`src/rtl/kv_cache_pkg.sv`:
```
// Shared types and helpers for the cache replacement logic.
package kv_cache_pkg;

  typedef enum logic [0:0] {
    PlruInit,
    PlruRun
  } plru_state_e;

  // A binary tree over N leaves has N-1 internal nodes.
  function automatic int unsigned plru_bit_num(int unsigned way_num);
    return way_num - 1;
  endfunction

  // Index of the lowest set bit; an all-zero input maps to 0.
  function automatic int unsigned onehot_to_idx(logic [31:0] onehot);
    int unsigned idx = 0;
    for (int i = 31; i >= 0; i--) begin
      if (onehot[i[4:0]]) idx = unsigned'(i);
    end
    return idx;
  endfunction

endpackage

```
`src/rtl/kv_plru_tree.sv`:
```
// Combinational tree-PLRU logic for one set: victim walk and touch update.
module kv_plru_tree
  import kv_cache_pkg::*;
#(
  parameter int unsigned WayNum = 4
) (
  input  logic [plru_bit_num(WayNum)-1:0] bits_i,
  input  logic [WayNum-1:0]               way_i,
  output logic [WayNum-1:0]               victim_o,
  output logic [plru_bit_num(WayNum)-1:0] bits_o,
  output logic [plru_bit_num(WayNum)-1:0] path_o
);

  localparam int unsigned NodeNum  = plru_bit_num(WayNum);
  localparam int unsigned LevelNum = $clog2(WayNum);

  function automatic logic [WayNum-1:0] walk(logic [NodeNum-1:0] bits);
    int unsigned         node = 0;
    logic [NodeNum-1:0]  sh;
    for (int l = 0; l < LevelNum; l++) begin
      sh   = bits >> node;
      node = 2 * node + (sh[0] ? 2 : 1);
    end
    return WayNum'(1) << (node - NodeNum);
  endfunction

  // Marks every node between the root and the touched leaf.
  function automatic logic [NodeNum-1:0] path_of(logic [WayNum-1:0] way);
    int unsigned        idx  = onehot_to_idx(32'(way));
    int unsigned        node = 0;
    int unsigned        dir;
    logic [NodeNum-1:0] path = '0;
    for (int l = 0; l < LevelNum; l++) begin
      dir  = (idx >> (LevelNum - 1 - l)) & 1;
      path = path | (NodeNum'(1) << node);
      node = 2 * node + 1 + dir;
    end
    return path;
  endfunction

  // Each node on the path is pointed at the sibling subtree of the touched way.
  function automatic logic [NodeNum-1:0] update(logic [NodeNum-1:0] bits,
                                                logic [WayNum-1:0]  way);
    int unsigned        idx  = onehot_to_idx(32'(way));
    int unsigned        node = 0;
    int unsigned        dir;
    logic [NodeNum-1:0] mask;
    logic [NodeNum-1:0] res  = bits;
    for (int l = 0; l < LevelNum; l++) begin
      dir  = (idx >> (LevelNum - 1 - l)) & 1;
      mask = NodeNum'(1) << node;
      res  = (dir != 0) ? (res & ~mask) : (res | mask);
      node = 2 * node + 1 + dir;
    end
    return res;
  endfunction

  always_comb begin
    victim_o = walk(bits_i);
    bits_o   = update(bits_i, way_i);
    path_o   = path_of(way_i);
  end

endmodule

```
`src/rtl/kv_plru_victim_select.sv`:
```
// Per-set tree PLRU victim selector with invalid-way priority.
// Define KV_PLRU_AUTO_TOUCH_EN to make every issued victim also touch its set/way.
module kv_plru_victim_select
  import kv_cache_pkg::*;
#(
  parameter int unsigned WAY_NUM = 4,
  parameter int unsigned SET_NUM = 64,
  parameter int unsigned IDX_W   = $clog2(SET_NUM)
) (
  input  logic               i_clk,
  input  logic               i_rst,
  output logic               o_ready,
  input  logic               i_touch_valid,
  input  logic [IDX_W-1:0]   i_touch_idx,
  input  logic [WAY_NUM-1:0] i_touch_way,
  input  logic               i_victim_req,
  input  logic [IDX_W-1:0]   i_victim_idx,
  input  logic [WAY_NUM-1:0] i_valid_way,
  output logic               o_victim_valid,
  output logic [WAY_NUM-1:0] o_victim_way,
  output logic               o_victim_invalid
);

  localparam int unsigned NodeNum = plru_bit_num(WAY_NUM);

  plru_state_e        state_q, state_d;
  logic [IDX_W-1:0]   cnt_q, cnt_d;
  logic [NodeNum-1:0] tree_q [SET_NUM];

  logic               run;
  logic               all_valid;
  logic [WAY_NUM-1:0] invalid_way;
  logic [WAY_NUM-1:0] first_invalid;
  logic [WAY_NUM-1:0] plru_way;
  logic [WAY_NUM-1:0] victim_way_d;
  logic [WAY_NUM-1:0] auto_way;
  logic [NodeNum-1:0] auto_upd;
  logic [NodeNum-1:0] auto_path;
  logic [NodeNum-1:0] touch_bits;
  logic [WAY_NUM-1:0] touch_walk;
  logic [NodeNum-1:0] touch_path;

  assign run     = (state_q == PlruRun);
  assign o_ready = run;

  always_comb begin
    state_d = state_q;
    cnt_d   = cnt_q;
    unique case (state_q)
      PlruInit: begin
        cnt_d = cnt_q + IDX_W'(1);
        if (cnt_q == IDX_W'(SET_NUM - 1)) state_d = PlruRun;
      end
      PlruRun: ;
    endcase
  end

  always_ff @(posedge i_clk) begin
    if (i_rst) begin
      state_q <= PlruInit;
      cnt_q   <= '0;
    end else begin
      state_q <= state_d;
      cnt_q   <= cnt_d;
    end
  end

  // Lowest-index invalid way wins over the PLRU choice.
  assign all_valid     = &i_valid_way;
  assign invalid_way   = ~i_valid_way;
  assign first_invalid = invalid_way & (~invalid_way + WAY_NUM'(1));
  assign victim_way_d  = all_valid ? plru_way : first_invalid;

`ifdef KV_PLRU_AUTO_TOUCH_EN
  assign auto_way = victim_way_d;
`else
  assign auto_way = '0;
`endif

  kv_plru_tree #(
    .WayNum (WAY_NUM)
  ) u_victim_tree (
    .bits_i   (tree_q[i_victim_idx]),
    .way_i    (auto_way),
    .victim_o (plru_way),
    .bits_o   (auto_upd),
    .path_o   (auto_path)
  );

  kv_plru_tree #(
    .WayNum (WAY_NUM)
  ) u_touch_tree (
    .bits_i   (tree_q[i_touch_idx]),
    .way_i    (i_touch_way),
    .victim_o (touch_walk),
    .bits_o   (touch_bits),
    .path_o   (touch_path)
  );

`ifdef KV_PLRU_AUTO_TOUCH_EN
  logic               same_set;
  logic [NodeNum-1:0] auto_bits;
  // Both paths land on a shared set; auto-touch owns any node on its own path.
  assign same_set  = i_touch_valid && (i_touch_idx == i_victim_idx);
  assign auto_bits = same_set ? ((touch_bits & ~auto_path) | (auto_upd & auto_path)) : auto_upd;

  logic unused_touch;
  assign unused_touch = ^{touch_walk, touch_path};
`else
  logic unused_tree_ports;
  assign unused_tree_ports = ^{touch_walk, touch_path, auto_upd, auto_path};
`endif

  always_ff @(posedge i_clk) begin
    if (i_rst) begin
      // Tree bits are not reset here; INIT clears them one set per cycle.
    end else if (!run) begin
      tree_q[cnt_q] <= '0;
    end else begin
      if (i_touch_valid) tree_q[i_touch_idx] <= touch_bits;
`ifdef KV_PLRU_AUTO_TOUCH_EN
      if (i_victim_req) tree_q[i_victim_idx] <= auto_bits;
`endif
    end
  end

  always_ff @(posedge i_clk) begin
    if (i_rst) begin
      o_victim_valid   <= 1'b0;
      o_victim_way     <= '0;
      o_victim_invalid <= 1'b0;
    end else begin
      o_victim_valid <= run && i_victim_req;
      if (run && i_victim_req) begin
        o_victim_way     <= victim_way_d;
        o_victim_invalid <= !all_valid;
      end
    end
  end

endmodule

```
`config.mk`:
```
export PLATFORM = asap7
export DESIGN_NAME = kv_plru_victim_select
export DESIGN_NICKNAME = d
export VERILOG_FILES = /design/src/rtl/kv_cache_pkg.sv /design/src/rtl/kv_plru_tree.sv /design/src/rtl/kv_plru_victim_select.sv
export SDC_FILE = /design/constraint.sdc
export NUM_CORES = 1
export LEC_CHECK = 0
export ABC_AREA = 1
export BUFFER_PORTS_ARGS = -buffer_cell BUFx2_ASAP7_75t_R
export CORE_MARGIN = 1
export CORE_UTILIZATION = 40
export CORNER = BC
export DETAILED_ROUTE_END_ITERATION = 16
export GPL_TIMING_DRIVEN = 0
export PLACE_DENSITY_LB_ADDON = 0.15
export SLEW_MARGIN = 20
export SYNTH_ARGS = -nofsm -noshare
export SYNTH_HDL_FRONTEND = slang
export SYNTH_HIERARCHICAL = 1
export SYNTH_MINIMUM_KEEP_SIZE = 0
export SYNTH_SLANG_ARGS = --single-unit
```
`constraint.sdc`:
```
# times in ps, capacitances in fF
create_clock -name i_clk -period 310 [get_ports i_clk]
set_input_delay 15.5 -clock i_clk [delete_from_list [all_inputs] [get_ports i_clk]]
set_output_delay 15.5 -clock i_clk [all_outputs]
set_load 2 [all_outputs]
```
==> flow_metrics.env, run 1 <==
export IMPL_cp_slowest_cell="NOR3x2"
export IMPL_postSynthAreaPerCell_um2=0.1241
export IMPL_ant_nets=0
export IMPL_grt_pass1_wl_um=9927
export IMPL_cap_violations=0
export IMPL_yosysWarnings=34
export IMPL_cts_made_buffers=14
export IMPL_peakVddDrop_mv=4.067
export IMPL_dr_wl_m4_um=632
export IMPL_m2Wirelength_um=2953
export IMPL_dieArea_um2=667.1
export IMPL_start_util_pct=40.70
export IMPL_grt_setup_unrepaired="no"
export IMPL_finalNonFillerCells=2061
export IMPL_core_area_um2=558.1
export IMPL_hold_viol_final=0
export IMPL_diodes=0
export IMPL_track_usage_pct=12.72
export IMPL_cp_common_cell="OAI21x1"
export IMPL_cts_sinks=205
export IMPL_place_worst_setup_slack_ps=-34.61
export IMPL_fmax_mhz=3363
export IMPL_insertion_delay_ps=66
export IMPL_port_buffer_count=20
export IMPL_crit_fanout=10
export IMPL_finalNetCount=1906
export IMPL_crit_type="reg -> reg"
export IMPL_clock_skew_ps=7.335
export IMPL_vias_per_cell=8.038
export IMPL_grt_max_degree=23
export IMPL_period_share_pct=95.93
export IMPL_io_pins=31
export IMPL_cellLeakagePower_nw=141.3
export IMPL_cts_tree="done"
export IMPL_crit_path_end_kind="flop"
export IMPL_synth_cells=1831
export IMPL_cts_max_level=1
export IMPL_required_ps=364
export IMPL_first_iter_violations=220
export IMPL_fin_ws_ps=12.63
export IMPL_fin_util_pct=43.12
export IMPL_drive_above_1_share_pct=15.00
export IMPL_grt_pass1_vias=14264
export IMPL_clockBufferDepth=3
export IMPL_clk_pin_slew_worst_paths_ps=16
export IMPL_slew_violations=0
export IMPL_cts_repair_resized=0
export IMPL_cp_arrival_ps=352
export IMPL_overflow=0
export IMPL_drc=0
export IMPL_start_kind="flop"
export IMPL_die_width_um=25.83
export IMPL_synthesis_area_um2=227.1
export IMPL_syn_to_final_growth_pct=5.944
export IMPL_setup_viol=0
export IMPL_drt_total_wl_um=7203
export IMPL_worstMarginPinSlew_ps=120.3
export IMPL_crit_chain="INVx2, AND3x1, OAI21x1, NOR3x2, INVx6, BUFx6f, OAI21x1, NAND2x1"
export IMPL_routabilityCongestion=0.7239
export IMPL_wire_per_inst_um=3.495
export IMPL_place_inst=2022
export IMPL_powerDensity_nw_per_um2=9627
export IMPL_p_total_mw=2.317
export IMPL_status="complete, no violations"
export IMPL_dpl_hpwl_um=5409
export IMPL_slew_headroom_pct=62.40
export IMPL_slowest_delay_ps=57
export IMPL_vias=16567
export IMPL_routed_wl_m3_um=3482
export IMPL_dieHeight_um=25.83
export IMPL_fillers=2864
export IMPL_dr_pass1_iters=4
export IMPL_cts_root_buf="BUFx8"
export IMPL_hold_class="in -> reg"
export IMPL_period_minus_slack_ps=297.4
export IMPL_rows=87
==> layout make-up <==
type                            instances  area (µm²)  area share (%)
Multi-Input combinational cell       1237       142.3           59.13
Sequential cell                       205       59.78           24.84
Buffer                                171       15.09           6.271
Inverter                              215       9.842           4.090
Clock buffer                           19       5.278           2.193
Tap cell                              174       5.074           2.108
Timing Repair Buffer                   38       2.770           1.151
Clock inverter                          2      0.5103          0.2121
==> registers in the layout (all words and copies together) (netlist names) <==
register,count
o_victim_valid,1
o_ready,1
tree_q,192
cnt_q,6
o_victim_invalid,1
o_victim_way,4
==> cells in the final DEF, fill, tap and decap left out, types with 41 or more instances in the layout <==
cell	count
AO21x1	48
AOI211x1	73
BUFx2	132
BUFx3	41
DFFHQNx1	205
INVx1	197
NAND2x1	215
NAND3x1	186
NOR2x1	264
OAI21x1	362
==> per-stage QoR <==
step           setup TNS, ps  hold slack, ps  cell area, µm²
6_report                   0           6.133           240.6
2_1_floorplan              0           16.06           227.0
3_5_place_dp           -2450           30.91           233.5
3_3_place_gp           -2498           30.39           233.5
4_1_cts                    0           3.506           240.6
5_1_grt                    0           2.585           240.6
==> per-layer routing <==
metal  GRT usage (%)  part of all wire, %  vias to the layer above
M4             2.754                  8.8                       93
M6                 0                0.028                        4
M2             31.35                   41                     9486
M3             25.82                   48                      951
M5             1.427                  1.6                        6
M7            0.2331                 0.21                        -
M1                 -                    -                     6027
==> power breakdown <==
part / internal (mW) / switching [mW]
sequential: 1.03 / 0.0180
combinational: 0.111 / 0.268
clock: 0.484 / 0.407
==> path summary, 6_finish.rpt <==
check / start / endpoint / slack, ps / depth (start not counted)
setup / recovery: o_ready / tree_q[42][0] / 13 / 8
hold / removal: i_valid_way[1] / o_victim_way[2] / 6 / 5
setup reg to reg: o_ready / tree_q[42][0] / 13 / 8
hold reg to reg: tree_q[45][0] / tree_q[45][0] / 43 / 3
==> what timing repair did <==
action                                 CTS  global route
hold buffers                            18             0
endpoints found under the hold margin   13             0
setup buffers                            0             0
==> worst max-delay path, delay by kind of cell (launching register included) <==
| kind | cells | cell delay (ps) |
|---|---|---|
| flops | 1 | 50 |
| simple gates | 3 | 95 |
| compound gates | 2 | 66 |
| buf+inv | 3 | 58 |
Power figures use the tool's default switching activity.
==> inputs of run 2 (changes only) <==
CORE_MARGIN = 0.75   (was 1)
==> run 2 against run 1 <==
Net effect: combinational power barely moved; final cell count barely moved; worst hold slack got worse by 0.84 ps; sequential power barely moved; critical path depth did not move; sequential cell count did not move; clock power fell by 3.7%; clock skew rose by 0.30 ps; first-iteration DRC count rose by 16%; critical endpoint is now tree_q[42][1].
==> flow_metrics.env, run 2 (same netlist as run 1, synthesis figures left out) <==
export IMPL_vias_per_cell=8.059
export IMPL_rrSetupSlack_ps=18
export IMPL_crit_path_end_kind="flop"
export IMPL_multi_input_area_um2=142.3
export IMPL_status="complete, no violations"
export IMPL_grt_max_degree=21
export IMPL_insertion_delay_ps=66
export IMPL_syn_to_final_growth_pct=5.725
export IMPL_crit_fanout=10
export IMPL_track_usage_pct=13.41
export IMPL_finalNetCount=1904
export IMPL_grt_setup_unrepaired="no"
export IMPL_min_path_cells=5
export IMPL_wire_per_inst_um=3.494
export IMPL_regArea_um2=59.78
export IMPL_design_area_um2=240.1
export IMPL_routabilityCongestion=0.6966
export IMPL_cts_root_buf="BUFx8"
export IMPL_cts_made_buffers=14
export IMPL_r2r_start="o_ready"
export IMPL_final_common_cell="OAI21x1"
export IMPL_hold_end="cnt_q[4]"
export IMPL_cellLeakagePower_nw=141.0
export IMPL_dpl_hpwl_um=5427
export IMPL_worstMarginPinSlew_ps=122.2
export IMPL_start_kind="flop"
export IMPL_cp_arrival_ps=346
export IMPL_dr_pass1_iters=5
export IMPL_clock_skew_ps=7.636
export IMPL_cts_max_level=1
export IMPL_cp_startpoint="o_ready"
export IMPL_overflow=0
export IMPL_fmax_mhz=3430
export IMPL_cts_sinks=205
export IMPL_clk_pin_slew_worst_paths_ps=14
export IMPL_period_share_pct=94.06
export IMPL_dr_wl_m4_um=679
export IMPL_slew_violations=0
export IMPL_largest_reg_flops=192
export IMPL_routed_wl_m3_um=3482
export IMPL_layout_common_cells="362 x OAI21x1, 264 x NOR2x1, 215 x NAND2x1, 205 x DFFHQNx1, 197 x INVx1"
export IMPL_hold_start="i_rst"
export IMPL_drc=0
export IMPL_post_dp_cell_area_um2=233.6
export IMPL_m2Wirelength_um=2904
export IMPL_regMostFlops="tree_q"
export IMPL_dieHeight_um=25.33
export IMPL_grt_pass1_vias=14417
export IMPL_reg2reg_depth=8
export IMPL_fillers=2923
export IMPL_rows=88
export IMPL_required_ps=364
export IMPL_dieArea_um2=641.6
export IMPL_cts_tree="done"
export IMPL_vias=16617
export IMPL_grt_pass1_wl_um=9950
export IMPL_setup_tns_ps=0
export IMPL_io_pins=31
export IMPL_hold_viol_final=0
export IMPL_diodes=0
export IMPL_first_iter_violations=256
export IMPL_slew_headroom_pct=61.81
export IMPL_peakVddDrop_mv=3.997
export IMPL_clockBufferDepth=3
export IMPL_largestRegisters="tree_q (192), cnt_q (6), o_victim_way (4)"
export IMPL_powerDensity_nw_per_um2=9513
export IMPL_cap_violations=0
export IMPL_die_width_um=25.33
export IMPL_drt_total_wl_um=7205
export IMPL_r2r_end="tree_q[42][1]"
export IMPL_start_util_pct=40.14
export IMPL_core_area_um2=565.8
export IMPL_period_minus_slack_ps=291.6
export IMPL_whs_ps=5.291
export IMPL_setup_viol=0
export IMPL_port_buffer_count=20
export IMPL_crit_type="reg -> reg"
export IMPL_ant_nets=0
export IMPL_hold_class="in -> reg"
export IMPL_drive_above_1_share_pct=14.95
export IMPL_cts_repair_resized=0
## run 2: changes by cell type in the layout (fill, tap and decap cells not counted)
cell	change
BUFx4f	+2
BUFx12	+1
BUFx2	-1
BUFx24	-1
CKINVDCx9p33	-1
INVx5	-1
## run 2: worst max path at each step
stage                         end  slack (ps)
floorplan           tree_q[12][1]          32
global placement    tree_q[18][1]         -34
detailed placement  tree_q[18][1]         -33
CTS                 tree_q[42][1]          25
global route        tree_q[43][1]          11
finish              tree_q[42][1]          18
## run 2: metrics by stage
step,power (mW),setup WS (ps),instances,util (%)
final,2.285,18.41,2062,42.44
after global routing,2.332,11.37,2062,42.44
after CTS,2.288,25.49,2062,42.44
after detailed placement,1.453,-33.37,2024,41.29
after global placement,1.452,-33.62,2024,41.29
after floorplan,1.376,31.76,1828,-
## run 2: final cells by class
cell class                      instances  share of cell area [%]
Tap cell                              176                   2.137
Multi-Input combinational cell       1237                   59.26
Clock buffer                           22                   2.240
Sequential cell                       205                   24.89
Buffer                                171                   6.284
Inverter                              215                   4.098
Timing Repair Buffer                   36                   1.093
## run 2: what timing repair did
item,in CTS,in global routing
setup buffers,0,0
hold buffers,16,0
endpoints found under the setup margin,0,0
hold endpoints to repair,13,0
## run 2: report_power, final
part	internal, mW	switching (mW)	total (mW)
logic	0.111	0.268	0.379
clock network	0.474	0.383	0.857
registers	1.03	0.0183	1.05
total	1.62	0.669	2.28
## run 2: critical path, stage by stage (launching register included)
cell and delay (ps):
DFFHQNx1 48, INVx2 14, AND3x1 26, OAI21x1 57, NOR3x2 56, INVx6 20
BUFx6f 21, OAI21x1 10, NAND2x1 11
## run 2: layer usage
layer | GRT usage, % | vias up
M7 | 0 | -
M6 | 0 | 0
M5 | 1.693 | 2
M4 | 3.564 | 107
M3 | 27.31 | 958
M2 | 32.27 | 9526
M1 | - | 6024
==> inputs of run 3 (changes only) <==
--- a/config.mk
+++ b/config.mk
@@ -11,4 +11,5 @@
 export CORE_UTILIZATION = 40
 export CORNER = BC
+export CTS_BUF_LIST = BUFx4_ASAP7_75t_R
 export DETAILED_ROUTE_END_ITERATION = 16
 export GPL_TIMING_DRIVEN = 0
--- a/constraint.sdc
+++ b/constraint.sdc
@@ -3,3 +3,3 @@
 set_input_delay 15.5 -clock i_clk [delete_from_list [all_inputs] [get_ports i_clk]]
 set_output_delay 15.5 -clock i_clk [all_outputs]
-set_load 2 [all_outputs]
+set_load 5 [all_outputs]
==> run 3 against run 2 <==
Net effect: clock skew fell by 0.99 ps; die area is the same; worst hold slack better by 0.90 ps; critical path type unchanged.
==> flow_metrics.env, run 3 (same netlist as run 1, synthesis figures left out) <==
export IMPL_cts_repair_resized=0
export IMPL_cp_common_cell="OAI21x1"
export IMPL_slowest_delay_ps=58
export IMPL_crit_chain="INVx2, AND3x1, OAI21x1, NOR3x2, INVx6, BUFx6f, OAI21x1, NAND2x1"
export IMPL_crit_fanout=10
export IMPL_first_iter_violations=211
export IMPL_whs_ps=6.192
export IMPL_largest_reg_flops=192
export IMPL_crit_type="reg -> reg"
export IMPL_worstMarginPinSlew_ps=121.6
export IMPL_clk_pin_slew_worst_paths_ps=13
export IMPL_crit_path_end_kind="flop"
export IMPL_fmax_mhz=3420
export IMPL_vias=17067
export IMPL_drt_total_wl_um=7315
export IMPL_dieHeight_um=25.33
export IMPL_regMostFlops="tree_q"
export IMPL_p_total_mw=2.325
export IMPL_fillers=2973
export IMPL_design_area_um2=242.1
export IMPL_slew_violations=0
export IMPL_peakVddDrop_mv=2.302
export IMPL_cts_root_buf="BUFx4"
export IMPL_syn_to_final_growth_pct=6.599
export IMPL_dieArea_um2=641.6
export IMPL_setup_viol=0
export IMPL_port_buffer_count=20
export IMPL_postCtsSetupBuffers=0
export IMPL_cp_top_family="simple AND/OR/NAND/NOR gates"
export IMPL_start_kind="flop"
export IMPL_slew_headroom_pct=61.99
export IMPL_clockBufferDepth=3
export IMPL_grt_pass1_wl_um=10070
export IMPL_post_dp_cell_area_um2=233.6
export IMPL_vias_per_cell=8.058
export IMPL_start_util_pct=40.14
export IMPL_diodes=0
export IMPL_drive_above_1_share_pct=17.40
export IMPL_final_common_cell="OAI21x1"
export IMPL_cts_made_buffers=40
export IMPL_cellLeakagePower_nw=141.2
export IMPL_cap_violations=0
export IMPL_grt_setup_unrepaired="no"
export IMPL_largestRegisters="tree_q (192), cnt_q (6), o_victim_way (4)"
export IMPL_hold_viol_final=0
export IMPL_grt_pass1_vias=14780
export IMPL_dpl_hpwl_um=5427
export IMPL_crit_cells=8
export IMPL_cts_max_level=2
export IMPL_cts_tree="done"
export IMPL_wire_per_inst_um=3.454
export IMPL_place_inst=2024
export IMPL_track_usage_pct=13.65
export IMPL_io_pins=31
export IMPL_insertion_delay_ps=75
export IMPL_die_width_um=25.33
export IMPL_status="complete, no violations"
export IMPL_path_buf_inv=3
export IMPL_reg2reg_depth=8
export IMPL_rows=88
export IMPL_period_share_pct=94.33
export IMPL_overflow=0
export IMPL_core_area_um2=565.8
export IMPL_cp_slowest_cell="OAI21x1"
export IMPL_finalNetCount=1937
export IMPL_dr_pass1_iters=4
export IMPL_period_minus_slack_ps=292.4
export IMPL_cts_sinks=205
export IMPL_drc=0
export IMPL_layout_common_cells="362 x OAI21x1, 264 x NOR2x1, 215 x NAND2x1, 205 x DFFHQNx1, 197 x INVx1"
export IMPL_required_ps=372
export IMPL_hold_class="in -> reg"
export IMPL_finalNonFillerCells=2118
export IMPL_clock_skew_ps=6.646
export IMPL_powerDensity_nw_per_um2=9604
export IMPL_cp_arrival_ps=355
export IMPL_min_path_cells=6
export IMPL_ant_nets=0
export IMPL_grt_max_degree=11
export IMPL_routabilityCongestion=0.6966
## run 3: cell types whose count changed in the layout (fill, tap and decap cells not counted)
cell and change:
BUFx4f -4, BUFx12 -2, BUFx2 +6, BUFx4 +62, BUFx8 -3, BUFx16f -12
INVx2 +9
## run 3: where the power goes
| group | total (mW) | switching (mW) | internal [mW] |
|---|---|---|---|
| Clock | 0.896 | 0.417 | 0.479 |
| Sequential | 1.05 | 0.0184 | 1.03 |
| Combinational | 0.381 | 0.269 | 0.112 |
| Total | 2.33 | 0.704 | 1.62 |
## run 3: worst reg2reg max path, stage delays in order, from the launching register on
cell,delay [ps]
DFFHQNx1,48
INVx2,14
AND3x1,27
OAI21x1,59
NOR3x2,61
INVx6,24
BUFx6f,22
OAI21x1,15
NAND2x1,11
## run 3: path summary, 6_finish.rpt
kind                                   start  slack (ps)       endpoint
worst max register to register       o_ready          18  tree_q[40][0]
worst min register to register  tree_q[5][0]          43   tree_q[5][0]
worst min-delay path                   i_rst           6       cnt_q[4]
worst max-delay path                 o_ready          18  tree_q[40][0]
## run 3: layer usage
layer | GRT usage [%] | up-vias | wire length [µm] | share of wire [%]
M7 | 0.1655 | - | 10 | 0.14
M6 | 0.1282 | 4 | 7 | 0.096
M5 | 2.328 | 4 | 159 | 2.2
M4 | 3.655 | 147 | 697 | 9.5
M3 | 27.43 | 1045 | 3512 | 48
M2 | 32.53 | 9753 | 2927 | 40
M1 | - | 6114 | - | -
## run 3: timing repair
action / CTS / global route
hold buffers: 23 / 0
endpoints found under the setup margin: 0 / 0
endpoints found under the hold margin: 13 / 0
## run 3: cell type report
cell class	count	area [µm²]	area share, %
well taps	176	5.132	2.120
multi-input cells	1237	142.3	58.77
clock inverters	9	0.5249	0.2168
flip-flops and latches	205	59.78	24.69
clock buffers	62	6.328	2.613
repair buffers	43	3.135	1.295
plain buffers	171	15.09	6.232
inverters	215	9.842	4.065
## run 3: through the flow
stage                     setup TNS (ps)  util, %  worst slack, ps
final                                  0    42.79            17.58
after global routing                   0    42.79            9.781
after CTS                              0    42.79            25.81
after detailed placement           -2525    41.29           -33.37
after global placement             -2627    41.29           -33.62
after floorplan                        0        -            31.70
